File: config.mk
export PLATFORM = ihp-sg13g2
export DESIGN_NAME = avmm_reg_master
export DESIGN_NICKNAME = d
export VERILOG_FILES = /design/src/rtl/avmm_reg_master.sv
export SDC_FILE = /design/constraint.sdc
export NUM_CORES = 1
export LEC_CHECK = 0
export BUFFER_PORTS_ARGS = -buffer_cell sg13g2_buf_4
export CAP_MARGIN = 20
export CORE_MARGIN = 22
export CORE_UTILIZATION = 40
export CTS_CLUSTER_SIZE = 7
export DETAILED_ROUTE_END_ITERATION = 7
export GPL_TIMING_DRIVEN = 0
export PLACE_DENSITY = 0.68
export SYNTH_ARGS = -nofsm -noshare
export SYNTH_HDL_FRONTEND = slang
export SYNTH_SLANG_ARGS = --single-unit
File: constraint.sdc
create_clock -name clk -period 3.1 [get_ports clk]
set_input_delay 0.31 -clock clk [delete_from_list [all_inputs] [get_ports clk]]
set_output_delay 0.31 -clock clk [all_outputs]
set_load 0.01 [all_outputs]
File: src/rtl/avmm_reg_master.sv
// Avalon-MM register master: turns one local command at a time into a single
// write/read bus transaction, with waitrequest stall, optional readdatavalid and a timeout.
module avmm_reg_master #(
  parameter int B       = 32,
  parameter int AW      = 4,
  parameter int USE_RDV = 1,
  parameter int TIMEOUT = 255
) (
  input  logic          clk,
  input  logic          reset,
  input  logic          cmd_valid,
  output logic          cmd_ready,
  input  logic          cmd_write,
  input  logic [AW-1:0] cmd_addr,
  input  logic [B-1:0]  cmd_wdata,
  output logic          rsp_valid,
  input  logic          rsp_ready,
  output logic [B-1:0]  rsp_data,
  output logic          rsp_err,
  output logic [AW-1:0] address,
  output logic          write_n,
  output logic          read_n,
  output logic [B-1:0]  writedata,
  input  logic          waitrequest,
  input  logic [B-1:0]  readdata,
  input  logic          readdatavalid
);

  typedef enum logic [2:0] {S_IDLE, S_WR, S_RD, S_RDV, S_RESP} state_t;

  localparam int TW = 16;

  state_t          r_state;
  logic [TW-1:0]   r_timer;
  logic            r_cmd_ready;
  logic            r_rsp_valid;
  logic [B-1:0]    r_rsp_data;
  logic            r_rsp_err;
  logic [AW-1:0]   r_address;
  logic            r_write_n;
  logic            r_read_n;
  logic [B-1:0]    r_writedata;

  logic [TW-1:0]   w_timer_inc;
  logic            w_expired;

  // Saturating counter; ">=" keeps expiry reachable even if the counter passed the limit.
  assign w_timer_inc = (r_timer == {TW{1'b1}}) ? r_timer : r_timer + 1'b1;
  assign w_expired   = (r_timer >= TW'(TIMEOUT - 1));

  assign cmd_ready = r_cmd_ready;
  assign rsp_valid = r_rsp_valid;
  assign rsp_data  = r_rsp_data;
  assign rsp_err   = r_rsp_err;
  assign address   = r_address;
  assign write_n   = r_write_n;
  assign read_n    = r_read_n;
  assign writedata = r_writedata;

  // NOTE: state and all outputs use non-blocking assignments so every register
  // samples the pre-edge values and the block order does not matter.
  always_ff @(posedge clk or posedge reset) begin
    if (reset) begin
      r_state     <= S_IDLE;
      r_timer     <= '0;
      r_cmd_ready <= 1'b1;
      r_rsp_valid <= 1'b0;
      r_rsp_data  <= '0;
      r_rsp_err   <= 1'b0;
      r_address   <= '0;
      r_write_n   <= 1'b1;
      r_read_n    <= 1'b1;
      r_writedata <= '0;
    end else begin
      case (r_state)
        S_IDLE: begin
          if (cmd_valid) begin
            r_address   <= cmd_addr;
            r_writedata <= cmd_wdata;
            r_timer     <= '0;
            r_cmd_ready <= 1'b0;
            if (cmd_write) begin
              r_write_n <= 1'b0;
              r_state   <= S_WR;
            end else begin
              r_read_n <= 1'b0;
              r_state  <= S_RD;
            end
          end
        end

        S_WR: begin
          r_timer <= w_timer_inc;
          if (!waitrequest || w_expired) begin
            r_write_n   <= 1'b1;
            r_rsp_data  <= '0;
            r_rsp_err   <= waitrequest;
            r_rsp_valid <= 1'b1;
            r_state     <= S_RESP;
          end
        end

        S_RD: begin
          r_timer <= w_timer_inc;
          if (!waitrequest) begin
            r_read_n <= 1'b1;
            // With USE_RDV=1 a readdatavalid coincident with the accept cycle skips RDV.
            if (USE_RDV == 0 || readdatavalid) begin
              r_rsp_data  <= readdata;
              r_rsp_err   <= 1'b0;
              r_rsp_valid <= 1'b1;
              r_state     <= S_RESP;
            end else begin
              r_state <= S_RDV;
            end
          end else if (w_expired) begin
            r_read_n    <= 1'b1;
            r_rsp_data  <= '0;
            r_rsp_err   <= 1'b1;
            r_rsp_valid <= 1'b1;
            r_state     <= S_RESP;
          end
        end

        S_RDV: begin
          r_timer <= w_timer_inc;
          if (readdatavalid) begin
            r_rsp_data  <= readdata;
            r_rsp_err   <= 1'b0;
            r_rsp_valid <= 1'b1;
            r_state     <= S_RESP;
          end else if (w_expired) begin
            r_rsp_data  <= '0;
            r_rsp_err   <= 1'b1;
            r_rsp_valid <= 1'b1;
            r_state     <= S_RESP;
          end
        end

        S_RESP: begin
          if (rsp_ready) begin
            r_rsp_valid <= 1'b0;
            r_cmd_ready <= 1'b1;
            r_state     <= S_IDLE;
          end
        end

        default: begin
          r_state     <= S_IDLE;
          r_cmd_ready <= 1'b1;
          r_rsp_valid <= 1'b0;
          r_write_n   <= 1'b1;
          r_read_n    <= 1'b1;
        end
      endcase
    end
  end

endmodule

==> results of run 1 <==
-- synthesized netlist by cell type --
master,instances,share of area (%)
nand3b_1,2,0.34
buf_1,8,0.77
nor2b_1,3,0.36
nor3_1,6,0.72
mux2_1,42,10
nor2_2,1,0.14
or4_1,1,0.19
and4_1,1,0.19
nand2_1,21,2.0
o21ai_1,20,2.4
nand2b_1,5,0.60
a22oi_1,3,0.43
nor4_1,8,1.2
inv_1,18,1.3
and3_1,1,0.17
buf_4,2,0.39
nand2_2,1,0.14
or3_1,5,0.84
dfrbpq_1,92,60
a21oi_1,16,1.9
nand4_1,5,0.72
or2_2,1,0.14
and2_1,35,4.2
or2_1,4,0.48
nand3_1,19,2.3
a21o_1,34,5.7
a221oi_1,2,0.39
nor2_1,9,0.87
or3_2,1,0.19
buf_2,6,0.72
-- cells by family after synthesis --
group	synth area share [%]
buffers and inverters	3.19
and+or+nand+nor	15.8
DFF	59.9
AOI/OAI and AO/OA	10.9
muxes	10.1
-- critical path, stage by stage, from the launching register on --
cell and delay, ns:
dfrbpq_1 0.19, buf_2 0.09, buf_1 0.14, nor3_1 0.35, nand2_1 0.23, buf_4 0.14
buf_1 0.17, buf_4 0.13, buf_1 0.17, mux2_1 0.17
-- where the power goes --
part,total [mW],internal (mW),switching (mW)
Sequential,2.51,2.30,0.205
Clock,0.683,0.393,0.290
Combinational,1.46,0.835,0.622
-- routing by layer --
layer	vias up	global-route usage (%)	wire [um]
Metal1	1774	-	-
Metal2	1533	18.5	9580
Metal3	49	9.81	6570
Metal4	2	0.0956	189
Metal5	-	0	7
-- sequential cells by signal, indices dropped and copies added (netlist names) --
register,flops
address,4
r_timer,16
read_n,1
r_state,3
cmd_ready,1
rsp_valid,1
write_n,1
writedata,32
rsp_err,1
rsp_data,32
-- stage by stage --
stage	setup WS [ns]	instance area (um2)
3_3_place_gp	0.326	9640
6_report	1.21	10300
3_5_place_dp	1.21	9860
2_1_floorplan	0.994	7520
5_1_grt	1.05	10300
4_1_cts	1.19	10300
-- worst paths after layout --
| check | endpoint | start | cells past startpoint |
|---|---|---|---|
| max | address[1]$_DFFE_PP0P_ | r_state[0]$_DFFE_PP0P_ | 9 |
| min | writedata[1]$_DFFE_PP0P_ | cmd_wdata[1] | 2 |
| max reg2reg | address[1]$_DFFE_PP0P_ | r_state[0]$_DFFE_PP0P_ | 9 |
| min reg2reg | rsp_err$_DFFE_PP0P_ | rsp_err$_DFFE_PP0P_ | 2 |
| max in group asynchronous | rsp_data[24]$_DFFE_PP0P_ | reset | 5 |
| min in group asynchronous | rsp_data[21]$_DFFE_PP0P_ | reset | 3 |
-- area by class of cell --
| cell class | count | area share (%) |
|---|---|---|
| inverter | 18 | 0.954 |
| clock inverter | 4 | 0.212 |
| sequential | 92 | 43.9 |
| timing repair buffer | 176 | 22.8 |
| buffer | 16 | 1.38 |
| multi-input combinational | 246 | 27.0 |
| clock buffer | 17 | 3.82 |
==> flow_metrics.py, run 1 <==
metrics = {
    "final_layout": {
        "stdcell_count": 569,
        "diodes": 0,
        "nFillCells": 1007,
        "final_nets": 642,
        "drive_above_1_share_pct": 30.8,
        "multi_input_area_mm2": 0.00277,
        "layout_commonest_cell": "buf_4",
        "finish.utilization_pct": 55.2,
        "final_cell_mix": "buf_4 (149), dfrbpq_1 (92), mux2_1 (42), buf_1 (38), and2_1 (35)",
        "regArea_mm2": 0.00451,
        "syn_to_final_growth_pct": 36.6,
    },
    "power": {
        "irDropWorstVdd_mv": 8.16,
        "total_power_mw": 4.65,
        "power_density_mw_per_mm2": 452,
        "power.leakage_nw": 599,
    },
    "run_status": {
        "violations": "fanout limit",
        "status": "complete, but fails checks",
    },
    "place": {
        "dp_hpwl_mm": 13.4,
        "io_buffers": 146,
        "gp_congestion": 0.554,
        "dp_cells": 548,
    },
    "detailed_routing": {
        "drt-total-wl_mm": 16.3,
        "drtPass1Iterations": 4,
        "vias": 3358,
        "antenna_left": 0,
        "drc": 0,
        "via_per_inst": 5.90,
        "routedWlPerCell_um": 28.7,
        "drt-initial-drc-count": 164,
    },
    "grt": {
        "grt.overflow.total": 0,
        "grt_pass1_wl_mm": 25.4,
        "antenna_found_initial": 0,
        "track_usage_pct": 6.85,
        "grt_max_degree": 17,
        "grt_pass1_vias": 3602,
    },
    "logic_synthesis": {
        "synth_area_per_cell_um2": 20.2,
        "syn_inst": 372,
        "syn_area_mm2": 0.00752,
        "syn_nets": 447,
        "synth_seq_cells": 92,
        "ys.warnings.count": 1,
        "yosysUniqueCellTypes": 30,
        "synth-seq-area-share_pct": 59.9,
    },
    "timing": {
        "fin_crit_ns": 1.89,
        "post-route-period-util_pct": 61.0,
        "finalSetupViolCount": 0,
        "report.final.slew_viol_count": 0,
        "finClkSkew_ns": 0.00335,
        "hold_viol": 0,
        "drv_fanout": 1,
        "hold-worst-slack_ns": 0.166,
        "tns_ns": 0,
        "worstMarginPinSlew_ns": 0.387,
        "rsz0062_at_grt": "no",
        "max-slew-margin-rel_pct": 84.6,
        "fmax_ghz": 0.529,
    },
    "setup_path": {
        "setup.worst_path.class": "register to register",
        "arrival_ns": 2.11,
        "required_ns": 3.32,
        "crit_path_end_kind": "register",
        "cp_max_fo": 8,
        "worstSetupStartpointType": "register",
        "rrSetupSlack_ns": 1.21,
    },
    "clock_tree": {
        "clk-insertion-delay-late_ns": 0.33,
        "postCtsSetupBuffers": 0,
        "root_buffer": "buf_4",
        "post_cts_resize_count": 0,
        "clkSinkCount": 92,
        "h-tree-depth": 4,
        "cts_tree": "done",
        "clk_pin_slew_ns": 0.04,
        "hold_buffers": 0,
        "numCtsBuffers": 17,
        "cts_buffer_depth": 2,
    },
    "floorplan": {
        "start_util_pct": 40.4,
        "fp.dieArea_mm2": 0.0328,
        "die_h_um": 181,
        "die_w_um": 181,
        "tap_cells": 0,
        "ioPinCount": 148,
        "coreArea_mm2": 0.0186,
        "rows": 36,
    },
    "job": {
        "cap_viol_max_count": 0,
    },
    "min_path": {
        "hold_class": "input port to register",
    },
}
No activity file was read; power rests on OpenSTA's default activity.
==> inputs of run 2 (changes only) <==
ABC_AREA = 1   (was default)
PLACE_DENSITY = 0.69   (was 0.68)
clock period = 1.6 ns   (was 3.1 ns; I/O delays follow)
==> flow_metrics.py, run 2 <==
metrics = {
    "logic_synthesis": {
        "synth_xor_area_share_pct": 0,
        "synth_top_area_share_pct": 53.7,
        "yosysUniqueCellTypes": 25,
        "synth-seq-area-share_pct": 53.7,
        "synth_area_per_cell_um2": 15.8,
        "synth_mux_area_share_pct": 7.78,
        "synth_simple_gate_area_share_pct": 20.2,
        "yosys-top-cells-area": "dfrbpq_1 (54%), o21ai_1 (8.2%), mux2_1 (7.8%)",
        "yosys_most_used_dff": "dfrbpq_1",
        "synth_area_leader_cell": "dfrbpq_1",
        "ys.warnings.count": 1,
        "syn_nets": 608,
        "synth_comb_area_leader": "simple AND/OR/NAND/NOR gates",
        "syn_area_mm2": 0.00840,
        "syn_inst": 533,
        "yosysMostFrequentCell": "dfrbpq_1",
        "synth_seq_cells": 92,
        "synthTopCellsByCount": "dfrbpq_1 (92), inv_1 (90), o21ai_1 (76)",
        "synth-compound-area-share_pct": 9.16,
    },
    "final_layout": {
        "nFillCells": 1062,
        "final_nets": 837,
        "syn_to_final_growth_pct": 42.9,
        "final_cell_mix": "buf_4 (154), inv_1 (88), dfrbpq_1 (84), o21ai_1 (76), nand2_1 (67)",
        "multi_input_area_mm2": 0.00318,
        "layout_commonest_cell": "buf_4",
        "drive_above_1_share_pct": 31.7,
        "regArea_mm2": 0.00452,
        "diodes": 0,
    },
    "detailed_routing": {
        "metal3WireLength_mm": 9.13,
        "via_per_inst": 5.62,
        "drc": 0,
        "routedWlPerCell_um": 26.7,
        "vias": 4297,
        "top_layer_used": "Metal4",
        "wl_metal2_mm": 10.9,
        "drt-initial-drc-count": 176,
        "drtPass1Iterations": 4,
        "antenna_left": 0,
        "drt-total-wl_mm": 20.4,
        "metal4_length_um": 305,
    },
    "power": {
        "p_int_mw": 7.52,
        "power_density_mw_per_mm2": 838,
        "power.switching_mw": 2.53,
        "power.leakage_nw": 655,
        "pwr-share-seq_pct": 46.2,
        "swShare_pct": 25.2,
        "total_power_mw": 10.1,
        "pwr-share-comb_pct": 31.8,
        "p_clk_share_pct": 22.0,
        "irDropWorstVdd_mv": 19.2,
    },
    "grt": {
        "track_usage_pct": 7.64,
        "grt_max_degree": 17,
        "grt_pass1_vias": 4521,
        "grt.overflow.total": 0,
        "grt_pass1_wl_mm": 31.2,
        "antenna_found_initial": 0,
    },
    "place": {
        "io_buffers": 147,
        "gp_congestion": 0.584,
        "dp_hpwl_mm": 15.9,
    },
    "clock_tree": {
        "cts_tree": "done",
        "clk_pin_slew_ns": 0.03,
        "clkSinkCount": 92,
        "numCtsBuffers": 17,
        "cts_buffer_depth": 2,
        "h-tree-depth": 4,
        "hold_buffers": 0,
        "root_buffer": "buf_8",
        "clk-insertion-delay-late_ns": 0.29,
    },
    "timing": {
        "hold_viol": 0,
        "report.final.slew_viol_count": 0,
        "post-route-period-util_pct": 94.0,
        "worstMarginPinSlew_ns": 0.257,
        "fmax_ghz": 0.665,
        "finClkSkew_ns": 0.00758,
        "drv_fanout": 1,
        "finalSetupViolCount": 0,
        "hold-worst-slack_ns": 0.0580,
        "max-slew-margin-rel_pct": 89.7,
        "fin_crit_ns": 1.50,
    },
    "min_path": {
        "hold_class": "input port to register",
        "min_to": "writedata[20]$_DFFE_PP0P_",
        "hold-path-cell-count": 2,
        "min_from": "cmd_wdata[20]",
    },
    "floorplan": {
        "fp.dieArea_mm2": 0.0357,
        "coreArea_mm2": 0.0208,
        "die_h_um": 189,
        "tap_cells": 0,
        "rows": 38,
        "start_util_pct": 40.5,
        "ioPinCount": 148,
        "die_w_um": 189,
    },
    "setup_path": {
        "r2r-start": "r_timer[12]$_DFFE_PP0P_",
        "rrSetupSlack_ns": 0.1,
        "setup.worst_path.class": "register to register",
        "cp_max_fo": 4,
        "crit_path_end_kind": "register",
        "reg2reg_depth": 16,
        "arrival_ns": 1.67,
        "worstSetupStartpointType": "register",
        "required_ns": 1.76,
        "critical_path.reg2reg.endpoint": "write_n$_DFFE_PP1P_",
    },
    "job": {
        "cap_viol_max_count": 0,
    },
    "run_status": {
        "status": "complete, but fails checks",
        "violations": "fanout limit",
    },
}
[run 2: changes by cell type after synthesis, sizes merged, moves of 9 or more]
cell   change
nor2      +19
o21ai     +56
nor3      +15
nand3     +32
inv       +74
a21o      -34
a21oi      -9
buf       +12
nand2     +67
and2      -34
[run 2: power groups by stage]
| stage | clock [mW] | combinational (mW) | sequential, mW |
|---|---|---|---|
| 4_1_cts | 2.25 | 3.08 | 4.65 |
| 6_report | 2.21 | 3.19 | 4.65 |
| 3_3_place_gp | 0 | 2.80 | 4.64 |
| 5_1_grt | 2.32 | 3.45 | 4.73 |
| 3_5_place_dp | 0 | 2.97 | 4.65 |
| 2_1_floorplan | 0 | 1.30 | 4.71 |
[run 2: critical path, cell delays in order, from the launching register on]
cell and delay (ns):
dfrbpq_2 0.19, nor2_2 0.05, nand3_1 0.10, nor4_2 0.15, nand2_2 0.11, inv_4 0.04
nand2_2 0.05, nor3_2 0.10, buf_1 0.09, buf_1 0.07, buf_1 0.08, buf_1 0.07
buf_1 0.09, inv_2 0.04, nand2_2 0.04, nand2_1 0.05, o21ai_1 0.03
[run 2: worst max-delay path by stage]
stage	slack (ns)	end	start
CTS	0.002	rsp_data[27]$_DFFE_PP0P_	r_timer[11]$_DFFE_PP0P_
global route	-0.02	write_n$_DFFE_PP1P_	r_timer[10]$_DFFE_PP0P_
detailed placement	-0.59	rsp_data[15]$_DFFE_PP0P_	r_timer[11]$_DFFE_PP0P_
finish	0.1	write_n$_DFFE_PP1P_	r_timer[12]$_DFFE_PP0P_
global placement	-0.19	rsp_data[1]$_DFFE_PP0P_	r_timer[11]$_DFFE_PP0P_
floorplan	0.16	r_timer[14]$_DFFE_PP0P_	r_timer[2]$_DFFE_PP0P_
[run 2: per-stage QoR]
| step | instance area (um2) | setup TNS (ns) | cells | setup slack (ns) | utilization [%] |
|---|---|---|---|---|---|
| finish | 12000 | 0 | 764 | 0.0953 | 57.8 |
| global route | 12000 | -0.0751 | 764 | -0.0193 | 57.8 |
| CTS | 11800 | 0 | 759 | 0.00156 | 57.0 |
| detailed placement | 10800 | -24.30 | 722 | -0.590 | 52.2 |
| global placement | 10500 | -7.68 | 680 | -0.193 | 50.7 |
| floorplan | 8400 | 0 | 533 | 0.156 | - |
[run 2: cells by family (layout without fill, tap and decap cells)]
group | Yosys count | count (layout)
AND/OR/NAND/NOR | 201 | 201
AO/OA/AOI/OAI | 84 | 84
multiplexers | 36 | 36
buffers and inverters | 120 | 351
flip-flops | 92 | 92
[run 2: repair_timing]
item,4_1_cts,5_1_grt
pin swaps,8,12
setup buffers,17,6
endpoints found under the setup margin,78,76
resized for setup,32,32
[run 2: area by class of cell]
| class | count | share of cell area (%) |
|---|---|---|
| clock buffer | 17 | 6.25 |
| buffer | 26 | 2.09 |
| inverter | 92 | 4.33 |
| multi-input combinational | 321 | 26.5 |
| timing repair buffer | 212 | 22.9 |
| clock inverter | 4 | 0.182 |
| sequential | 92 | 37.7 |
[run 2: layer usage]
| metal | vias to the layer above | global-route usage, % |
|---|---|---|
| Metal5 | - | 0 |
| Metal4 | 0 | 0.0376 |
| Metal3 | 82 | 12.3 |
| Metal2 | 1961 | 18.9 |
| Metal1 | 2254 | - |
